This design was run with modified .lib files in place of the original ASAP7 PDK's. Gate delays, capacitances and power were changed (see the excerpt below), so these are not the results of the original ASAP7. The PDK's .lef, .gds and wire RC files are unchanged.

## src/rtl/mfp_spi_sensor_responder_pkg.sv

```systemverilog
// mfp_spi_sensor_responder_pkg: shared FSM encoding and default frame geometry
package mfp_spi_sensor_responder_pkg;
    typedef enum logic [1:0] {IDLE = 2'd0, SHIFT = 2'd1, TAIL = 2'd2} state_t;
    localparam int FRAME_BITS_D  = 16;
    localparam int LEAD_ZEROS_D  = 3;
    localparam int DATA_WIDTH_D  = 8;
    localparam int SYNC_STAGES_D = 2;
endpackage

```

## src/rtl/mfp_spi_sensor_responder_sync.sv

```systemverilog
// mfp_sync_cell: flop-chain synchroniser with selectable reset level
// Ports: HCLK/HRESETn clock and async active-low reset, d async input, q synchronised output.
module mfp_sync_cell
    import mfp_spi_sensor_responder_pkg::*;
#(
    parameter int   STAGES  = SYNC_STAGES_D,
    parameter logic RST_VAL = 1'b0
) (
    input  logic HCLK,
    input  logic HRESETn,
    input  logic d,
    output logic q
);
    logic [STAGES-1:0] s;
    always_ff @(posedge HCLK or negedge HRESETn)
        if (!HRESETn) s <= {STAGES{RST_VAL}};
        else          s <= {s[STAGES-2:0], d};
    assign q = s[STAGES-1];
endmodule

```

## src/rtl/mfp_spi_sensor_responder.sv

```systemverilog
// mfp_spi_sensor_responder: SPI responder serialising a host-loaded ADC sample
// Ports: HCLK/HRESETn clock and async active-low reset; sample_in/sample_load load the pending sample;
// spi_cs_n/spi_sck from the master (async); spi_sdo/spi_sdo_oe serial data and enable;
// busy frame active; frame_done/frame_abort one-cycle pulses; extra_clk sticky overrun flag.
module mfp_spi_sensor_responder
    import mfp_spi_sensor_responder_pkg::*;
#(
    parameter int FRAME_BITS  = FRAME_BITS_D,
    parameter int LEAD_ZEROS  = LEAD_ZEROS_D,
    parameter int DATA_WIDTH  = DATA_WIDTH_D,
    parameter int SYNC_STAGES = SYNC_STAGES_D
) (
    input  logic                  HCLK,
    input  logic                  HRESETn,
    input  logic [DATA_WIDTH-1:0] sample_in,
    input  logic                  sample_load,
    input  logic                  spi_cs_n,
    input  logic                  spi_sck,
    output logic                  spi_sdo,
    output logic                  spi_sdo_oe,
    output logic                  busy,
    output logic                  frame_done,
    output logic                  frame_abort,
    output logic                  extra_clk
);
    localparam int TRAIL = FRAME_BITS - LEAD_ZEROS - DATA_WIDTH;
    localparam int CW    = $clog2(FRAME_BITS + 1);
    localparam int FW    = $clog2(SYNC_STAGES + 1);
    state_t                state, next_state;
    logic                  cs_s, cs_d, sck_s, sck_d, armed;
    logic [FW-1:0]         flush_q;
    logic [DATA_WIDTH-1:0] pending, load_val;
    logic [FRAME_BITS-1:0] shift_q;
    logic [CW-1:0]         bit_cnt;
    logic                  cs_fall, cs_rise, sck_fall, full, flushed;
    mfp_sync_cell #(.STAGES(SYNC_STAGES), .RST_VAL(1'b1)) u_cs  (.HCLK(HCLK), .HRESETn(HRESETn), .d(spi_cs_n), .q(cs_s));
    mfp_sync_cell #(.STAGES(SYNC_STAGES), .RST_VAL(1'b0)) u_sck (.HCLK(HCLK), .HRESETn(HRESETn), .d(spi_sck),  .q(sck_s));
    // A chip select already low when reset ends must not start a frame: arming
    // waits until the flushed synchroniser has shown CS_n high at least once.
    assign flushed  = flush_q == FW'(SYNC_STAGES);
    assign cs_fall  = armed & cs_d & ~cs_s;
    assign cs_rise  = ~cs_d & cs_s;
    assign sck_fall = sck_d & ~sck_s;
    assign full     = bit_cnt == CW'(FRAME_BITS);
    assign load_val = sample_load ? sample_in : pending;
    always_ff @(posedge HCLK or negedge HRESETn)
        if (!HRESETn) state <= IDLE;
        else          state <= next_state;
    always_comb begin
        next_state = state;
        case (state)
            IDLE:    next_state = cs_fall ? SHIFT : IDLE;
            SHIFT:   next_state = cs_rise ? IDLE : (full ? TAIL : SHIFT);
            TAIL:    next_state = cs_rise ? IDLE : TAIL;
            default: next_state = IDLE;
        endcase
    end
    always_comb begin
        spi_sdo_oe = state != IDLE;
        busy       = state != IDLE;
        spi_sdo    = (state == SHIFT) & shift_q[FRAME_BITS-1];
    end
    always_ff @(posedge HCLK or negedge HRESETn)
        if (!HRESETn) begin
            cs_d        <= 1'b1;
            sck_d       <= 1'b0;
            flush_q     <= '0;
            armed       <= 1'b0;
            pending     <= '0;
            shift_q     <= '0;
            bit_cnt     <= '0;
            frame_done  <= 1'b0;
            frame_abort <= 1'b0;
            extra_clk   <= 1'b0;
        end else begin
            cs_d        <= cs_s;
            sck_d       <= sck_s;
            flush_q     <= flushed ? flush_q : flush_q + FW'(1);
            armed       <= armed | (flushed & cs_s);
            pending     <= load_val;
            frame_done  <= cs_rise & ((state == TAIL) | ((state == SHIFT) & full));
            frame_abort <= cs_rise & (state == SHIFT) & ~full;
            // CS_n fall wins over a coincident SCK fall, which is dropped.
            if ((state == IDLE) & cs_fall) begin
                shift_q   <= {{LEAD_ZEROS{1'b0}}, load_val, {TRAIL{1'b0}}};
                bit_cnt   <= '0;
                extra_clk <= 1'b0;
            end else if ((state == SHIFT) & cs_rise) begin
                shift_q <= '0;
            end else if ((state == SHIFT) & sck_fall & ~full) begin
                shift_q <= shift_q << 1;
                bit_cnt <= bit_cnt + CW'(1);
            end
            if ((state == TAIL) & sck_fall) extra_clk <= 1'b1;
        end
endmodule
```

## config.mk

```make
export PLATFORM = asap7
export DESIGN_NAME = mfp_spi_sensor_responder
export DESIGN_NICKNAME = d
export VERILOG_FILES = /design/src/rtl/mfp_spi_sensor_responder_pkg.sv /design/src/rtl/mfp_spi_sensor_responder_sync.sv /design/src/rtl/mfp_spi_sensor_responder.sv
export SDC_FILE = /design/constraint.sdc
export NUM_CORES = 1
export LEC_CHECK = 0
export BUFFER_PORTS_ARGS = -buffer_cell BUFx2_ASAP7_75t_R
export CORE_MARGIN = 3
export CORE_UTILIZATION = 55
export CORNER = WC
export DETAILED_ROUTE_END_ITERATION = 7
export GPL_TIMING_DRIVEN = 1
export HOLD_SLACK_MARGIN = 10.0
export PLACE_DENSITY = 0.77
export SLEW_MARGIN = 40
export SYNTH_ARGS = -nofsm -noshare
export SYNTH_HDL_FRONTEND = slang
export SYNTH_HIERARCHICAL = 1
export SYNTH_MINIMUM_KEEP_SIZE = 0
export SYNTH_SLANG_ARGS = --single-unit
export WC_NLDM_LIB_FILES = /design/modified/asap7sc7p5t_AO_RVT_SS_nldm_211120.lib /design/modified/asap7sc7p5t_INVBUF_RVT_SS_nldm_220122.lib /design/modified/asap7sc7p5t_OA_RVT_SS_nldm_211120.lib /design/modified/asap7sc7p5t_SIMPLE_RVT_SS_nldm_211120.lib /design/modified/asap7sc7p5t_SEQ_RVT_SS_nldm_220123.lib
```

## constraint.sdc

```tcl
# times in ps, capacitances in fF
create_clock -name HCLK -period 1560 [get_ports HCLK]
set_clock_uncertainty 5 [all_clocks]
set_input_delay 312 -clock HCLK [delete_from_list [all_inputs] [get_ports HCLK]]
set_output_delay 312 -clock HCLK [all_outputs]
set_load 10 [all_outputs]
```

## asap7_excerpts/config.mk

```make
# Some lines of asap7/config.mk
# The design's config.mk overrides what is set with ?=.
export DONT_USE_CELLS          = *x1p*_ASAP7* *xp*_ASAP7*
export DONT_USE_CELLS          += SDF* ICG*
export MIN_ROUTING_LAYER       ?= M2
export MIN_CLK_ROUTING_LAYER   ?= M4
export MAX_ROUTING_LAYER       ?= M7
```

## asap7_excerpts/tech.lef

```lef
# Some lines of asap7/lef/asap7_tech_1x_201209.lef
LAYER M2
  TYPE ROUTING ;
  DIRECTION HORIZONTAL ;
  WIDTH 0.018 ;
  PITCH 0.045 0.036 ;
END M2
LAYER M3
  TYPE ROUTING ;
  DIRECTION VERTICAL ;
  PITCH 0.036 ;
  WIDTH 0.018 ;
END M3
LAYER M4
  TYPE ROUTING ;
  DIRECTION HORIZONTAL ;
  PITCH 0.048 ;
  WIDTH 0.024 ;
END M4
LAYER M5
  TYPE ROUTING ;
  DIRECTION VERTICAL ;
  PITCH 0.048 ;
  WIDTH 0.024 ;
END M5
LAYER M6
  TYPE ROUTING ;
  DIRECTION HORIZONTAL ;
  PITCH 0.064 ;
  WIDTH 0.032 ;
END M6
LAYER M7
  TYPE ROUTING ;
  DIRECTION VERTICAL ;
  PITCH 0.064 ;
  WIDTH 0.032 ;
  TYPE ROUTING ;
  DIRECTION VERTICAL ;
END M7
# Some lines of asap7/lef/asap7sc7p5t_28_R_1x_220121a.lef
SITE asap7sc7p5t
  CLASS CORE ;
  SIZE 0.054 BY 0.270 ;
END asap7sc7p5t
```

## asap7_excerpts/setRC.tcl

```tcl
# Some lines of asap7/setRC.tcl
# kohm/um and fF/um, for estimates until the routed wires are extracted.
set_layer_rc -layer M2 -resistance 4.62311E-02 -capacitance 1.84542E-01
set_layer_rc -layer M3 -resistance 3.63251E-02 -capacitance 1.53955E-01
set_layer_rc -layer M4 -resistance 2.03083E-02 -capacitance 1.89434E-01
set_layer_rc -layer M5 -resistance 1.93005E-02 -capacitance 1.71593E-01
set_layer_rc -layer M6 -resistance 1.18619E-02 -capacitance 1.76146E-01
set_layer_rc -layer M7 -resistance 1.25311E-02 -capacitance 1.47030E-01
set_wire_rc -signal -resistance 3.23151E-02 -capacitance 1.73323E-01
set_wire_rc -clock -resistance 5.13971E-02 -capacitance 1.44549E-01
```

## asap7_excerpts/modified/cells.lib

```liberty
/* modified .lib: these are not the original PDK's values */
/* Excerpt of the modified library that the flow read. Cells: for some kinds of gate, the type with
   the most instances after synthesis of run 1. It also covers part of the worst setup path after
   layout of run 1. Some of that path's arcs have their delay table, with only the index points near
   the path's slews and loads. Further tables are examples, with their first few index points only.
   All files have the units and conditions of the first. Other cells, attributes and tables are
   omitted. */
/* /design/modified/asap7sc7p5t_AO_RVT_SS_nldm_211120.lib (modified) */
library (asap7sc7p5t_AO_RVT_SS_nldm_211120) {
  delay_model : table_lookup;
  capacitive_load_unit (1,ff);
  leakage_power_unit : "1pW";
  time_unit : "1ps";
  voltage_unit : "1V";
  input_threshold_pct_fall : 50;
  input_threshold_pct_rise : 50;
  nom_voltage : 0.63;
  output_threshold_pct_fall : 50;
  output_threshold_pct_rise : 50;
  slew_lower_threshold_pct_fall : 10;
  slew_lower_threshold_pct_rise : 10;
  slew_upper_threshold_pct_fall : 90;
  slew_upper_threshold_pct_rise : 90;
  lu_table_template (delay_template_7x7_x1) {
    variable_1 : input_net_transition;
    variable_2 : total_output_net_capacitance;
  }
  power_lut_template (power_template_7x7_x1) {
    variable_1 : input_transition_time;
    variable_2 : total_output_net_capacitance;
  }
  cell (AO21x1_ASAP7_75t_R) {
    area : 0.08748;
    leakage_power () {
      value : 2600.78;
    }
    pin (Y) {
      direction : output;
      function : "(A1 * A2) + (B)";
      timing () {
        related_pin : "A1";
        timing_sense : positive_unate;
        timing_type : combinational;
        cell_rise (delay_template_7x7_x1) {
          index_1 ("5, 10, 20");
          index_2 ("0.72, 1.44");
          values ( \
            "38.2674, 46.4105", \
            "40.2257, 48.3736", \
            "44.0132, 52.1079" \
          );
        }
      }
      internal_power () {
        related_pin : "B";
        when : "(!A1 * !A2)";
        rise_power (power_template_7x7_x1) {
          index_1 ("5, 10, 20");
          index_2 ("0.72, 1.44");
          values ( \
            "0.073485, 0.0758956", \
            "0.0713564, 0.0738603", \
            "0.0674427, 0.0696582" \
          );
        }
      }
    }
    pin (A1) {
      direction : input;
      capacitance : 0.540231;
    }
    pin (A2) {
      direction : input;
      capacitance : 0.554665;
    }
    pin (B) {
      direction : input;
      capacitance : 0.555598;
    }
  }
}
/* /design/modified/asap7sc7p5t_INVBUF_RVT_SS_nldm_220122.lib (modified) */
library (asap7sc7p5t_INVBUF_RVT_SS_nldm_211120) {
  lu_table_template (delay_template_7x7_x1) {
    variable_1 : input_net_transition;
    variable_2 : total_output_net_capacitance;
  }
  cell (BUFx2_ASAP7_75t_R) {
    area : 0.0729;
    leakage_power () {
      value : 3074.02;
    }
    pin (Y) {
      direction : output;
      function : "A";
      timing () {
        related_pin : "A";
        timing_sense : positive_unate;
        timing_type : combinational;
        cell_rise (delay_template_7x7_x1) {
          index_1 ("10, 20, 40");
          index_2 ("5.76, 11.52, 23.04");
          values ( \
            "42.0105, 61.1495, 98.7758", \
            "45.7367, 64.8006, 102.542", \
            "52.7079, 71.6862, 109.437" \
          );
        }
      }
    }
    pin (A) {
      direction : input;
      capacitance : 0.46598;
    }
  }
  cell (INVx1_ASAP7_75t_R) {
    area : 0.04374;
    leakage_power () {
      value : 1060.74;
    }
    pin (Y) {
      direction : output;
      function : "!A";
      timing () {
        related_pin : "A";
        timing_sense : negative_unate;
        timing_type : combinational;
        cell_rise (delay_template_7x7_x1) {
          index_1 ("20, 40, 80, 160");
          index_2 ("2.88, 5.76");
          values ( \
            "34.5924, 56.29", \
            "43.5488, 65.3092", \
            "58.9103, 83.2354", \
            "79.4312, 113.541" \
          );
        }
      }
    }
    pin (A) {
      direction : input;
      capacitance : 0.480376;
    }
  }
}
/* /design/modified/asap7sc7p5t_OA_RVT_SS_nldm_211120.lib (modified) */
library (asap7sc7p5t_OA_RVT_SS_nldm_211120) {
  lu_table_template (delay_template_7x7_x1) {
    variable_1 : input_net_transition;
    variable_2 : total_output_net_capacitance;
  }
  cell (OA211x2_ASAP7_75t_R) {
    area : 0.11664;
    leakage_power () {
      value : 3097.71;
    }
    pin (Y) {
      direction : output;
      function : "(A1 * B * C) + (A2 * B * C)";
      timing () {
        related_pin : "A1";
        timing_sense : positive_unate;
        timing_type : combinational;
        cell_rise (delay_template_7x7_x1) {
          index_1 ("5, 10, 20");
          index_2 ("1.44, 2.88");
          values ( \
            "58.6425, 68.7555", \
            "60.7932, 70.8813", \
            "65.3832, 75.5008" \
          );
        }
      }
    }
    pin (A1) {
      direction : input;
      capacitance : 0.511345;
    }
    pin (A2) {
      direction : input;
      capacitance : 0.543985;
    }
    pin (B) {
      direction : input;
      capacitance : 0.412384;
    }
    pin (C) {
      direction : input;
      capacitance : 0.423926;
    }
  }
}
/* /design/modified/asap7sc7p5t_SIMPLE_RVT_SS_nldm_211120.lib (modified) */
library (asap7sc7p5t_SIMPLE_RVT_SS_nldm_211120) {
  lu_table_template (delay_template_7x7_x1) {
    variable_1 : input_net_transition;
    variable_2 : total_output_net_capacitance;
  }
  power_lut_template (power_template_7x7_x1) {
    variable_1 : input_transition_time;
    variable_2 : total_output_net_capacitance;
  }
  cell (AND2x2_ASAP7_75t_R) {
    area : 0.08748;
    leakage_power () {
      value : 3861.97;
    }
    pin (Y) {
      direction : output;
      function : "(A * B)";
    }
    pin (A) {
      direction : input;
      capacitance : 0.528045;
    }
    pin (B) {
      direction : input;
      capacitance : 0.578658;
    }
  }
  cell (AND3x1_ASAP7_75t_R) {
    area : 0.08748;
    pin (Y) {
      direction : output;
      function : "(A * B * C)";
      timing () {
        related_pin : "B";
        timing_sense : positive_unate;
        timing_type : combinational;
        cell_rise (delay_template_7x7_x1) {
          index_1 ("80, 160");
          index_2 ("0.72, 1.44, 2.88");
          values ( \
            "76.0765, 85.3934, 101.42", \
            "93.5225, 103.175, 119.48" \
          );
        }
      }
    }
    pin (A) {
      direction : input;
      capacitance : 0.647428;
    }
    pin (B) {
      direction : input;
      capacitance : 0.603137;
    }
    pin (C) {
      direction : input;
      capacitance : 0.602205;
    }
  }
  cell (NAND2x1_ASAP7_75t_R) {
    area : 0.08748;
    leakage_power () {
      value : 1203.48;
    }
    pin (Y) {
      direction : output;
      function : "(!A) + (!B)";
      timing () {
        related_pin : "A";
        timing_sense : negative_unate;
        timing_type : combinational;
        cell_rise (delay_template_7x7_x1) {
          index_1 ("5, 10, 20");
          index_2 ("0.72, 1.44");
          values ( \
            "24.1539, 31.8128", \
            "26.807, 34.5317", \
            "32.5155, 40.1933" \
          );
        }
      }
      internal_power () {
        related_pin : "B";
        rise_power (power_template_7x7_x1) {
          index_1 ("5, 10, 20");
          index_2 ("0.72, 1.44, 2.88");
          values ( \
            "0.151737, 0.156483, 0.159936", \
            "0.145505, 0.151448, 0.155564", \
            "0.140666, 0.143872, 0.149872" \
          );
        }
      }
    }
    pin (A) {
      direction : input;
      capacitance : 1.03589;
    }
    pin (B) {
      direction : input;
      capacitance : 1.03538;
    }
  }
  cell (NOR2x1_ASAP7_75t_R) {
    area : 0.08748;
    leakage_power () {
      value : 1920.59;
    }
    pin (Y) {
      direction : output;
      function : "(!A * !B)";
      timing () {
        related_pin : "A";
        timing_sense : negative_unate;
        timing_type : combinational;
        cell_rise (delay_template_7x7_x1) {
          index_1 ("5, 10, 20");
          index_2 ("0.72, 1.44, 2.88");
          values ( \
            "17.9887, 23.9873, 35.8536", \
            "20.0941, 26.1372, 38.0523", \
            "23.7388, 29.8271, 41.8147" \
          );
        }
      }
    }
    pin (A) {
      direction : input;
      capacitance : 1.00602;
    }
    pin (B) {
      direction : input;
      capacitance : 1.02255;
    }
  }
  cell (OR3x1_ASAP7_75t_R) {
    area : 0.08748;
    leakage_power () {
      value : 2199.18;
    }
    pin (Y) {
      direction : output;
      function : "(A) + (B) + (C)";
      timing () {
        related_pin : "A";
        timing_sense : positive_unate;
        timing_type : combinational;
        cell_rise (delay_template_7x7_x1) {
          index_1 ("5, 10, 20");
          index_2 ("0.72, 1.44, 2.88");
          values ( \
            "29.8387, 37.3979, 51.883", \
            "32.5438, 40.1402, 54.6935", \
            "37.9384, 45.4945, 59.8824" \
          );
        }
      }
    }
    pin (A) {
      direction : input;
      capacitance : 0.648031;
    }
    pin (B) {
      direction : input;
      capacitance : 0.602866;
    }
    pin (C) {
      direction : input;
      capacitance : 0.60348;
    }
  }
  cell (TIEHIx1_ASAP7_75t_R) {
    area : 0.04374;
    leakage_power () {
      value : 2.02005;
    }
    pin (H) {
      direction : output;
      function : "1";
    }
  }
  cell (XOR2x2_ASAP7_75t_R) {
    area : 0.16038;
    leakage_power () {
      value : 3949.84;
    }
    pin (Y) {
      direction : output;
      function : "(A * !B) + (!A * B)";
      timing () {
        related_pin : "A";
        timing_sense : positive_unate;
        timing_type : combinational;
        when : "!B";
        cell_rise (delay_template_7x7_x1) {
          index_1 ("5, 10, 20");
          index_2 ("1.44, 2.88");
          values ( \
            "32.0726, 38.0008", \
            "33.4868, 39.4023", \
            "35.923, 41.8383" \
          );
        }
      }
    }
    pin (A) {
      direction : input;
      capacitance : 0.711694;
    }
    pin (B) {
      direction : input;
      capacitance : 0.756971;
    }
  }
}
/* /design/modified/asap7sc7p5t_SEQ_RVT_SS_nldm_220123.lib (modified) */
library (asap7sc7p5t_SEQ_RVT_SS_nldm_220123) {
  lu_table_template (delay_template_7x7) {
    variable_1 : input_net_transition;
    variable_2 : total_output_net_capacitance;
  }
  power_lut_template (passive_power_template_7x1) {
    variable_1 : input_transition_time;
  }
  cell (DFFASRHQNx1_ASAP7_75t_R) {
    area : 0.37908;
    leakage_power () {
      value : 5686.23;
    }
    pin (QN) {
      direction : output;
      function : "IQN";
      timing () {
        related_pin : "CLK";
        timing_sense : non_unate;
        timing_type : rising_edge;
        cell_fall (delay_template_7x7) {
          index_1 ("40, 80");
          index_2 ("2.88, 5.76");
          values ( \
            "114.02, 134.14", \
            "124.852, 144.993" \
          );
        }
      }
    }
    pin (CLK) {
      direction : input;
      capacitance : 0.433982;
      internal_power () {
        when : "(!D * !RESETN * !SETN * !QN)";
        rise_power (passive_power_template_7x1) {
          index_1 ("5, 10");
          values ( \
            "0.167692, 0.16645" \
          );
        }
      }
    }
    pin (D) {
      direction : input;
      capacitance : 0.527811;
    }
    pin (RESETN) {
      direction : input;
      capacitance : 0.704025;
    }
    pin (SETN) {
      direction : input;
      capacitance : 1.02641;
    }
    ff (IQN,IQNN) {
      clear : "!SETN";
      clocked_on : "CLK";
      next_state : "!D";
      preset : "!RESETN";
    }
  }
}
```

# results with the modified .lib
-- The excerpt's cells in the synthesized netlist of run 1
- instances and area (cell type ; number ; area of all instances (um^2)):
    DFFASRHQNx1 ; 38 ; 14.405
    AO21x1 ; 15 ; 1.312
    INVx1 ; 15 ; 0.656
    NAND2x1 ; 10 ; 0.875
    NOR2x1 ; 10 ; 0.875
    OR3x1 ; 8 ; 0.700
    OA211x2 ; 6 ; 0.700
    AND2x2 ; 6 ; 0.525
    AND3x1 ; 6 ; 0.525
    BUFx2 ; 4 ; 0.292
    TIEHIx1 ; 3 ; 0.131
    XOR2x2 ; 1 ; 0.160
    types not in the excerpt (22) ; 39 ; 4.680
    all cells ; 161 ; 25.836

-- Cell delays on the worst setup path of the routed design of run 1
Loads are pin plus wire capacitance. Wire resistance can move a delay away from a plain table lookup.
- kind: register -> output
- clock arrival at the launching flip-flop: 82.3 ps
- arc by arc (cell type ; arc ; edges ; input wire delay (ps) ; slew at the input (ps) ; load capacitance (fF) ; cell delay (ps)):
    DFFASRHQNx1 ; CLK->QN ; rise->fall ; 0.0 ; 60.2 ; 4.42 ; 130.1
    INVx1 ; A->Y ; fall->rise ; 0.3 ; 76.3 ; 3.64 ; 63.8
    AND3x1 ; B->Y ; rise->rise ; 0.1 ; 82.0 ; 0.71 ; 76.3
    BUFx2 ; A->Y ; rise->rise ; 0.1 ; 33.8 ; 10.24 ; 64.5
- data arrival time: 419.1 ps
- data required time: 1243.0 ps
- slack: 823.9 ps

# results with the modified .lib
==> metrics.md, run 1 <==
| Metric | Value |
|---|---|
| Total number of vias | 1594 |
| Synth Warn # | 34 |
| # resized after CTS | 0 |
| Crit path DAT | between 400 and 500 ps |
| Pleak | 418 nW |
| Final min period | 736 ps |
| # IOs | 19 |
| Area growth from synthesis to final layout | 19.0% |
| Clk root buf | BUFx2 |
| Setup tns final | 0 ps |
| Core Region | 44.1 µm² |
| Final worst setup slack | 824 ps |
| Setup Viol. Count Final | 0 |
| Detailed Routing Iterations Pass 1 | 2 |
| Tightest Hold Check Type | flop to flop |
| Synth cell types | 34 |
| Num CTS Buffers | 5 |
| Gr ovfl total | 0 |
| RSZ-0062 raised after global routing | no |
| Drt wl/cell | 1.65 µm |
| Fmax | 1360 MHz |
| Final nets | 233 |
| Crit. End Element | primary output |
| Vias in the first global route | 1579 |
| Detail Route Antenna Nets | 0 |
| Syn Std Cell Area | 25.8 µm² |
| CP max-delay cell | DFFASRHQNx1 |
| Iter 0 DRT Violations | 59 |
| CP delay by family, top | flip-flops |
| Pre-CTS setup slack | around 800 ps |
| Die X | ~13 µm |
| CTS clock-pin slew for the worst setup and hold paths | ~60 ps |
| Req. time, crit path | 1243 ps |
| Status | finished, final reports clean |
| Part of the cycle the worst path needs | roughly 47% |
| Worst-Skew Late Latency | ~82 ps |
| Clk buf depth | 2 |
| Mapped Cells | about 160 |
| HPWL after DPL | 349 µm |
| First-pass GRT wire length | 741 µm |
| #FFs+latches synth | 38 |
| Port buffer count | 18 |
| Gpl congestion | 0.503 |
| Die Y | roughly 13 µm |
| Via-to-Cell Ratio | between 5 and 6 |
| Power Dens Cells | between 1000 and 1500 nW/µm² |
| CP Buf/Inv Count | 2 |
| Max_cap viols | 0 |
| Critical path class | flop to primary output |
| Synth Area per Inst | 0.160 µm² |
| CTS tree | done |
| Diode count | 0 |
| Worst-path cell chain | INVx1 -> AND3x1 -> BUFx2 |
| Largest net degree at the start of global routing | 39 |
| CTS H-Tree Depth | 2 |
| Headroom to the max-slew limit | between 40% and 50% |
| Total GRT Usage | 3.51% |
| Setup bufs post-CTS | 0 |
| Final slew viol count | 0 |
| Routed wire length | roughly 450 µm |
| Crit-path max FO | 5 |
| # rows | 24 |
| Max stage delay on crit path | 130 ps |
| Final Hold Fails | 0 |
| Drt drc | 0 |
| Share of cells above drive strength 1 | 28.5% |
| Worst setup SP type | flop |
| Max VDD drop | 0.397 mV |
| CTS Sinks | 38 |
| Part of the Yosys area used for sequential elements | 55.8% |
| Die ar. | 165 µm² |
| Hold Buf Count CTS | 0 |
| Worst-Margin Slew | ~160 ps |
| Initial Util | 58.6% |
## cell type report
type / count / area, µm²
clock buffer: 5 / 0.365
clock inverter: 3 / 0.292
fill: 239 / 13.4
inverter: 20 / 1.05
multi-input combinational: 93 / 9.52
sequential: 38 / 14.4
tap: 48 / 1.40
tie: 38 / 1.66
timing repair buffer: 24 / 2.04
## synthesized netlist by cell type, drive strengths merged
master | instances | area (µm²)
AND4 | 3 | 0.321
AO22 | 1 | 0.131
OAI22 | 1 | 0.146
AND3 | 6 | 0.525
OR5 | 1 | 0.117
OR2 | 2 | 0.175
OR4 | 2 | 0.233
BUF | 7 | 0.729
OA22 | 1 | 0.146
NAND2 | 11 | 1.02
OAI21 | 2 | 0.233
AO211 | 1 | 0.233
AO21 | 16 | 1.41
NOR2 | 11 | 1.02
INV | 20 | 1.05
OA211 | 6 | 0.700
AOI21 | 6 | 0.700
AND2 | 6 | 0.525
DFFASRHQN | 38 | 14.4
XOR2 | 1 | 0.160
TIEHI | 3 | 0.131
AOI22 | 3 | 0.437
OA21 | 3 | 0.306
AO32 | 1 | 0.117
NOR3 | 1 | 0.160
OR3 | 8 | 0.700
## flip-flops by register name, summed over array words and instances (netlist names)
signal and count:
frame_abort 1, extra_clk 1, u_cs/s 2, shift_q 11
armed 1, u_sck/s 2, frame_done 1, state 2
pending 8, sck_d 1, cs_d 1, flush_q 2
bit_cnt 5
## metrics by stage
stage	power [W]	utilization [%]	hold slack, ps	std cells	area (µm²)
floorplan	0.0000326	-	67.5	196	27.4
global placement	0.0000345	66.8	67.7	256	29.4
detailed placement	0.0000351	67.4	69.7	259	29.7
CTS	0.0000452	68.8	61.2	267	30.4
global route	0.0000471	69.7	62.6	269	30.7
finish	0.0000451	69.7	59.2	269	30.7
## logic make-up (layout without fill, tap and decap cells)
group,count (synthesis),count (layout),synth area share (%)
flip-flops,38,38,55.8
other,3,38,0.508
AO/OA/AOI/OAI,41,41,17.7
AND/OR/NAND/NOR,51,51,18.6
buffers and inverters,27,52,6.88
XOR/XNOR,1,1,0.621
## worst register-to-register path: stages, from the launching register on
cell         delay, ps
DFFASRHQNx1        130
INVx1               64
AND4x2             155
OR2x2              133
NOR2x2              80
AO22x1              95
## routing by layer
layer	routed length, µm	part of all wire (%)	global-route usage [%]	up-vias
M1	-	-	-	616
M2	149	33	6.70	885
M3	225	51	6.75	83
M4	55	12	2.28	10
M5	16	3.6	1.52	0
M6	0	0	0	0
M7	0	0	0	-
## report_power, final
| part | switching, W | leakage, nW | internal [W] | total (W) |
|---|---|---|---|---|
| clock | 0.00000781 | 15.1 | 0.00000252 | 0.0000103 |
| sequential | 0.00000324 | 126 | 0.0000180 | 0.0000214 |
| combinational | 0.00000804 | 278 | 0.00000511 | 0.0000134 |
| total | 0.0000191 | 418 | 0.0000256 | 0.0000451 |
## path summary, 6_finish.rpt
path	from	slack [ps]	cells after the start	end
max reg2reg	state[0]$_DFF_PN0_	892	5	shift_q[5]$_DFFE_PN0P_
max	state[0]$_DFF_PN0_	824	3	spi_sdo
max in group asynchronous	HRESETn	1175	4	u_cs/s[1]$_DFF_PN1_
min reg2reg	u_sck/s[0]$_DFF_PN0_	59	1	u_sck/s[1]$_DFF_PN0_
min in group asynchronous	HRESETn	233	2	frame_abort$_DFF_PN0_
min	u_sck/s[0]$_DFF_PN0_	59	1	u_sck/s[1]$_DFF_PN0_
## cell usage in the layout (no fill, tap or decap)
| cell | count |
|---|---|
| AND2x2 | 6 |
| AND3x1 | 6 |
| AND4x1 | 2 |
| AND4x2 | 1 |
| AO211x2 | 1 |
| AO21x1 | 15 |
| AO21x2 | 1 |
| AO22x1 | 1 |
| AO32x1 | 1 |
| AOI21x1 | 6 |
| AOI22x1 | 3 |
| BUFx12 | 1 |
| BUFx2 | 23 |
| BUFx3 | 4 |
| BUFx6f | 1 |
| DFFASRHQNx1 | 38 |
| INVx1 | 15 |
| INVx3 | 4 |
| INVx4 | 2 |
| INVx5 | 1 |
| INVx6 | 1 |
| NAND2x1 | 10 |
| NAND2x2 | 1 |
| NOR2x1 | 10 |
| NOR2x2 | 1 |
| NOR3x1 | 1 |
| OA211x2 | 6 |
| OA21x2 | 3 |
| OA22x2 | 1 |
| OAI21x1 | 2 |
| OAI22x1 | 1 |
| OR2x2 | 2 |
| OR3x1 | 8 |
| OR4x2 | 2 |
| OR5x1 | 1 |
| TIEHIx1 | 38 |
| XOR2x2 | 1 |
(Power assumes the default switching activity.)
==> inputs of run 2 (changes only) <==
Clock period 1560 ps to 710 ps, I/O delays scaled along.
# results with the modified .lib
==> run 2 against run 1 <==
Worst hold slack worse by 9.4 ps. Final area shrank 1.5%. Sequential power is 120% higher. Non-clock buffer count shrank 3. Clock power up 120%. Critical path depth increased by 3. Critical endpoint is now shift_q[12]$_DFFE_PN0P_. Highest routed layer unchanged.
==> metrics.md, run 2 (same netlist as run 1, synthesis figures left out) <==
| Metric | Value |
|---|---|
| Pleak | 402 nW (-3.9%) |
| # resized after CTS | 0 (unchanged) |
| Reg power frac | 47.6% (+0.3 points) |
| Total number of vias | 1609 (+0.94%) |
| CTS Sinks | 38 (unchanged) |
| Final min period | 595 ps |
| Max_cap viols | 0 (unchanged) |
| Regs by FF count | shift_q: 11 flops, pending: 8 flops, bit_cnt: 5 flops |
| Largest register FFs | 11 (unchanged) |
| CTS tree | done |
| Placed Cells | 258 (-0.39%) |
| Final slew viol count | 0 (unchanged) |
| Worst hold start | spi_cs_n |
| Routed wire length | 439 µm (-1.3%) |
| Setup bufs post-CTS | 0 (unchanged) |
| Final nets | 230 (-1.3%) |
| Num CTS Buffers | 5 (unchanged) |
| CP delay by family, top | compound AO/OA/AOI/OAI gates |
| Final cell count without fillers | 266 (-1.1%) |
| Final Hold Fails | 0 (unchanged) |
| NetSw | 0.0000408 W (+110%) |
| Die Y | 12.9 µm (unchanged) |
| Clk root buf | BUFx2 |
| # rows | 24 (unchanged) |
| Core Region | 44.1 µm² (unchanged) |
| CP max-delay cell | DFFASRHQNx1 |
| Worst-Margin Slew | 156 ps (-4.29 ps) |
| Hold Buf Count CTS | 0 (unchanged) |
| Cell Int Power | 0.0000566 W (+120%) |
| Req. time, crit path | 750 ps (-493 ps) |
| Diode count | 0 (unchanged) |
| Headroom to the max-slew limit | 51.2% (+1.3 points) |
| CTS clock-pin slew for the worst setup and hold paths | 57 ps (-3 ps) |
| # IOs | 19 (unchanged) |
| Part of the cycle the worst path needs | 83.7% |
| Worst r2r src | state[1]$_DFF_PN0_ |
| Total GRT Usage | 3.37% (-0.15 points) |
| Crit-path max FO | 13 (+8) |
| Share of cells above drive strength 1 | 27.5% (-0.98 points) |
| Detailed Routing Iterations Pass 1 | 3 (+1) |
| Worst-path cell chain | NAND2x2 -> NOR2x1 -> BUFx3 -> AO211x2 -> OA211x2 -> AOI21x1 |
| Setup Viol. Count Final | 0 (unchanged) |
| Max stage delay on crit path | 152 ps (+22 ps) |
| Gr ovfl total | 0 (unchanged) |
| Area growth from synthesis to final layout | 17.2% |
| RSZ-0062 raised after global routing | no |
| Detail Route Antenna Nets | 0 (unchanged) |
| Iter 0 DRT Violations | 75 (+27%) |
| Gpl congestion | 0.488 (-3.0%) |
| Die ar. | 165 µm² (unchanged) |
| Via-to-Cell Ratio | 6.05 (+2.1%) |
| Initial Util | 58.6% (unchanged) |
| Combinational power share | 29.5% (-0.2 points) |
| Port buffer count | 18 (unchanged) |
| Crit. End Element | flop |
| Drt wl/cell | 1.65 µm (-0.24%) |
| Setup tns final | 0 ps (unchanged) |
| CP Buf/Inv Count | 1 (-1) |
| HPWL after DPL | 346 µm (-0.77%) |
| Power Dens Cells | 3230 nW/µm² (+120%) |
| Sw Ratio | 41.7% (-0.55 points) |
| Max VDD drop | 0.758 mV (+91%) |
| Fmax | 1680 MHz |
| CTS H-Tree Depth | 2 (unchanged) |
| Tightest Hold Check Type | primary input to flop |
| Vias in the first global route | 1568 (-0.70%) |
| Crit path DAT | 634 ps (+215 ps) |
| Critical path class | flop to flop |
| Clk buf depth | 2 (unchanged) |
| Worst setup SP type | flop |
| Clock Power Share | 23.0% (about the same) |
| Die X | 12.9 µm (unchanged) |
| Drt drc | 0 (unchanged) |
| First-pass GRT wire length | 733 µm (-1.1%) |
| Status | finished, final reports clean |
| Largest net degree at the start of global routing | 22 (-44%) |
| Most frequent cells in the layout | DFFASRHQNx1 (38), TIEHIx1 (38), BUFx2 (23) |
| Critical Path Source | state[1]$_DFF_PN0_ |
| Worst-Skew Late Latency | 80 ps (-2 ps) |
| Reg with most FFs | shift_q |
-- run 2: cell types whose count changed in the layout (fill, tap and decap cells not counted) --
cell	change
BUFx12	-1
INVx5	+1
INVx4	-2
INVx3	+1
BUFx6f	-1
INVx6	-1
BUFx3	-1
BUFx4f	+1
-- run 2: layer usage --
| metal | vias to the layer above | global-route usage [%] | wire (µm) |
|---|---|---|---|
| M4 | 14 | 2.19 | 59 |
| M7 | - | 0 | 0 |
| M2 | 890 | 6.53 | 147 |
| M5 | 0 | 1.25 | 17 |
| M1 | 610 | - | - |
| M6 | 0 | 0 | 0 |
| M3 | 95 | 6.53 | 214 |
-- run 2: cell type report --
type	count	area (µm²)
Tie cell	38	1.66
Fill cell	219	13.8
Tap cell	48	1.40
Inverter	20	1.05
Sequential cell	38	14.4
Clock buffer	6	0.481
Multi-Input combinational cell	93	9.52
Timing Repair Buffer	21	1.57
Clock inverter	2	0.175
-- run 2: power groups by stage --
stage	logic (W)	registers, W	clock network, W
floorplan	0.0000244	0.0000467	0
global placement	0.0000284	0.0000473	0
detailed placement	0.0000288	0.0000476	0
CTS	0.0000289	0.0000466	0.0000230
global route	0.0000306	0.0000472	0.0000244
finish	0.0000288	0.0000466	0.0000225
-- run 2: worst register-to-register path, stage by stage (launching register included) --
cell and delay [ps]:
DFFASRHQNx1 152, NAND2x2 73, NOR2x1 50, BUFx3 60
AO211x2 81, OA211x2 100, AOI21x1 39
-- run 2: worst paths after layout --
path / cells after the start / end / slack, ps
max in group asynchronous: 2 / shift_q[7]$_DFFE_PN0P_ / 499
max: 6 / shift_q[12]$_DFFE_PN0P_ / 115
min reg2reg: 1 / u_sck/s[1]$_DFF_PN0_ / 59
min in group asynchronous: 1 / frame_abort$_DFF_PN0_ / 70
max reg2reg: 6 / shift_q[12]$_DFFE_PN0P_ / 115
min: 1 / u_cs/s[0]$_DFF_PN1_ / 50
-- run 2: per-stage QoR --
step	instance area, µm²	utilization (%)	power [W]	setup WS (ps)	hold slack, ps
finish	30.3	68.7	0.0000979	115	49.7
floorplan	27.4	-	0.0000711	75.2	67.5
detailed placement	29.6	67.2	0.0000764	123	69.4
global placement	29.6	67.2	0.0000757	137	68.5
global route	30.3	68.7	0.000102	96.1	41.9
CTS	30.3	68.7	0.0000985	112	46.6
==> inputs of run 3 (changes only) <==
Clock period 710 ps to 580 ps, I/O delays scaled along.
# results with the modified .lib
==> run 3 against run 2 <==
Combinational power rose by 39%. Largest cell class unchanged. Via count increased by 3.6%. Critical endpoint is now shift_q[5]$_DFFE_PN0P_. Cell count increased by 3.4%. Largest power group unchanged. Highest routed layer unchanged. Sequential share of layout area down 1.3 points.
==> metrics.md, run 3 (same netlist as run 1, synthesis figures left out) <==
| Metric | Value |
|---|---|
| Status | finished, final reports clean |
| Part of the cycle the worst path needs | 96.1% (+12 points) |
| Tightest Hold Check Type | primary input to flop |
| Iter 0 DRT Violations | 62 (-17%) |
| Max_cap viols | 0 (unchanged) |
| CP max-delay cell | DFFASRHQNx1 |
| Share of cells above drive strength 1 | 30.8% (+3.3 points) |
| CTS H-Tree Depth | 2 (unchanged) |
| Final Hold Fails | 0 (unchanged) |
| Die X | 12.9 µm (unchanged) |
| Clk root buf | BUFx2 |
| Worst-path cell chain | OR3x1 -> NOR2x2 -> OR2x2 -> NOR2x2 -> AO22x1 |
| Pre-CTS setup slack | 28.5 ps (-94.6 ps) |
| Reg with most FFs | shift_q |
| Worst setup SP type | flop |
| Core Region | 44.1 µm² (unchanged) |
| Total GRT Usage | 3.43% (+0.062 points) |
| Regs by FF count | shift_q: 11 flops, pending: 8 flops, bit_cnt: 5 flops |
| Area growth from synthesis to final layout | 20.4% |
| Crit-path max FO | 8 (-5) |
| Vias in the first global route | 1562 (-0.38%) |
| Hold Crit Depth | 1 (unchanged) |
| Total number of vias | 1667 (+3.6%) |
| Critical Path Source | cs_d$_DFF_PN1_ |
| Drt wl/cell | 1.57 µm (-4.6%) |
| Worst-Skew Late Latency | 77 ps (-3 ps) |
| Die ar. | 165 µm² (unchanged) |
| FF/Latch Area | 14.4 µm² (unchanged) |
| Clk buf depth | 2 (unchanged) |
| Req. time, crit path | 647 ps (-102 ps) |
| CTS clock-pin slew for the worst setup and hold paths | 49 ps (-9 ps) |
| Worst-Margin Slew | 154 ps (-1.71 ps) |
| Setup Viol. Count Final | 0 (unchanged) |
| Reg2Reg Depth | 5 (-1) |
| Final instance area | 31.1 µm² (+2.8%) |
| Worst r2r src | cs_d$_DFF_PN1_ |
| First-pass GRT wire length | 731 µm (-0.27%) |
| Detail Route Antenna Nets | 0 (unchanged) |
| Largest net degree at the start of global routing | 24 (+9.1%) |
| # resized after CTS | 0 (unchanged) |
| Total Power | 0.000119 W (+21%) |
| Post-DP Area | 30.6 µm² (+3.4%) |
| Worst hold start | spi_cs_n |
| Initial Util | 58.6% (unchanged) |
| Port buffer count | 18 (unchanged) |
| Pleak | 436 nW (+8.4%) |
| Num CTS Buffers | 5 (unchanged) |
| Crit. End Element | flop |
| Largest register FFs | 11 (unchanged) |
| Area of the multi-input gates | 9.58 µm² (+0.61%) |
| # rows | 24 (unchanged) |
| Stages on worst setup path | 5 (-1) |
| Max VDD drop | 1.03 mV (+36%) |
| Critical path class | flop to flop |
| Final worst setup slack | 22.8 ps (-92.6 ps) |
| Routed wire length | 433 µm (-1.4%) |
| CP Buf/Inv Count | 0 (-1) |
| Fillers | 225 (+2.7%) |
| CP delay by family, top | simple AND/OR/NAND/NOR gates |
| Max stage delay on crit path | 117 ps (-34 ps) |
| # IOs | 19 (unchanged) |
| Most frequent cells in the layout | DFFASRHQNx1 (38), TIEHIx1 (38), BUFx2 (23) |
| Gpl congestion | 0.515 (+5.5%) |
| Headroom to the max-slew limit | 51.8% (+0.54 points) |
| CTS tree | done |
| Via-to-Cell Ratio | 6.06 (+0.21%) |
| Final slew viol count | 0 (unchanged) |
| RSZ-0062 raised after global routing | no |
| Drt drc | 0 (unchanged) |
| HPWL after DPL | 355 µm (+2.6%) |
| Diode count | 0 (unchanged) |
| Fmax | 1790 MHz (+6.7%) |
| Power Dens Cells | 3820 nW/µm² (+18%) |
| Final nets | 241 (+4.8%) |
| Hold Buf Count CTS | 0 (unchanged) |
| Setup tns final | 0 ps (unchanged) |
| CTS Sinks | 38 (unchanged) |
| Crit path DAT | 625 ps (-10 ps) |
| Final min period | 557 ps (-37.4 ps) |
| Gr ovfl total | 0 (unchanged) |
| Die Y | 12.9 µm (unchanged) |
| Detailed Routing Iterations Pass 1 | 4 (+1) |
| Setup bufs post-CTS | 0 (unchanged) |
| Most used cell, CP | NOR2x2 |
-- run 3: cell count changes in the layout (fill, tap and decap cells not counted) --
cell	previous run	this run
BUFx3	3	14
INVx3	5	4
INVx5	2	1
NOR2x1	10	9
NOR2x2	1	2
-- run 3: stage by stage --
step / std cells / util [%] / hold WS (ps)
floorplan: 196 / - / 67.5
global placement: 269 / 69.5 / 67.5
detailed placement: 269 / 69.5 / 67.7
CTS: 275 / 70.6 / 25.3
global route: 275 / 70.6 / 19.9
finish: 275 / 70.6 / 27.3
-- run 3: layer usage --
metal,wire [µm],track usage [%]
M4,49,2.02
M3,215,6.76
M5,19,1.25
M7,0,0
M6,0,0
M2,149,6.71
-- run 3: where the power goes --
group / switching, W / internal, W / total, W
registers: 0.00000622 / 0.0000485 / 0.0000548
logic: 0.0000248 / 0.0000150 / 0.0000401
clock network: 0.0000173 / 0.00000646 / 0.0000238
-- run 3: layout make-up --
| type | instances | area share (%) |
|---|---|---|
| sequential | 38 | 46.3 |
| multi-input combinational | 93 | 30.8 |
| timing repair buffer | 32 | 8.15 |
| tie | 38 | 5.34 |
| tap | 48 | 4.50 |
| inverter | 20 | 3.37 |
| clock buffer | 6 | 1.55 |
-- run 3: final timing paths --
check | to | slack (ps)
worst max-delay path | shift_q[5]$_DFFE_PN0P_ | 23
worst min-delay path | u_cs/s[0]$_DFF_PN1_ | 27
worst max register to register | shift_q[5]$_DFFE_PN0P_ | 23
worst min register to register | u_sck/s[1]$_DFF_PN0_ | 67
max in group asynchronous | u_cs/s[0]$_DFF_PN1_ | 368
min in group asynchronous | bit_cnt[3]$_DFFE_PN0P_ | 51
-- run 3: worst register-to-register path: stages, from the launching register on --
cell and delay (ps):
DFFASRHQNx1 117, OR3x1 102, NOR2x2 53, OR2x2 109, NOR2x2 76, AO22x1 91
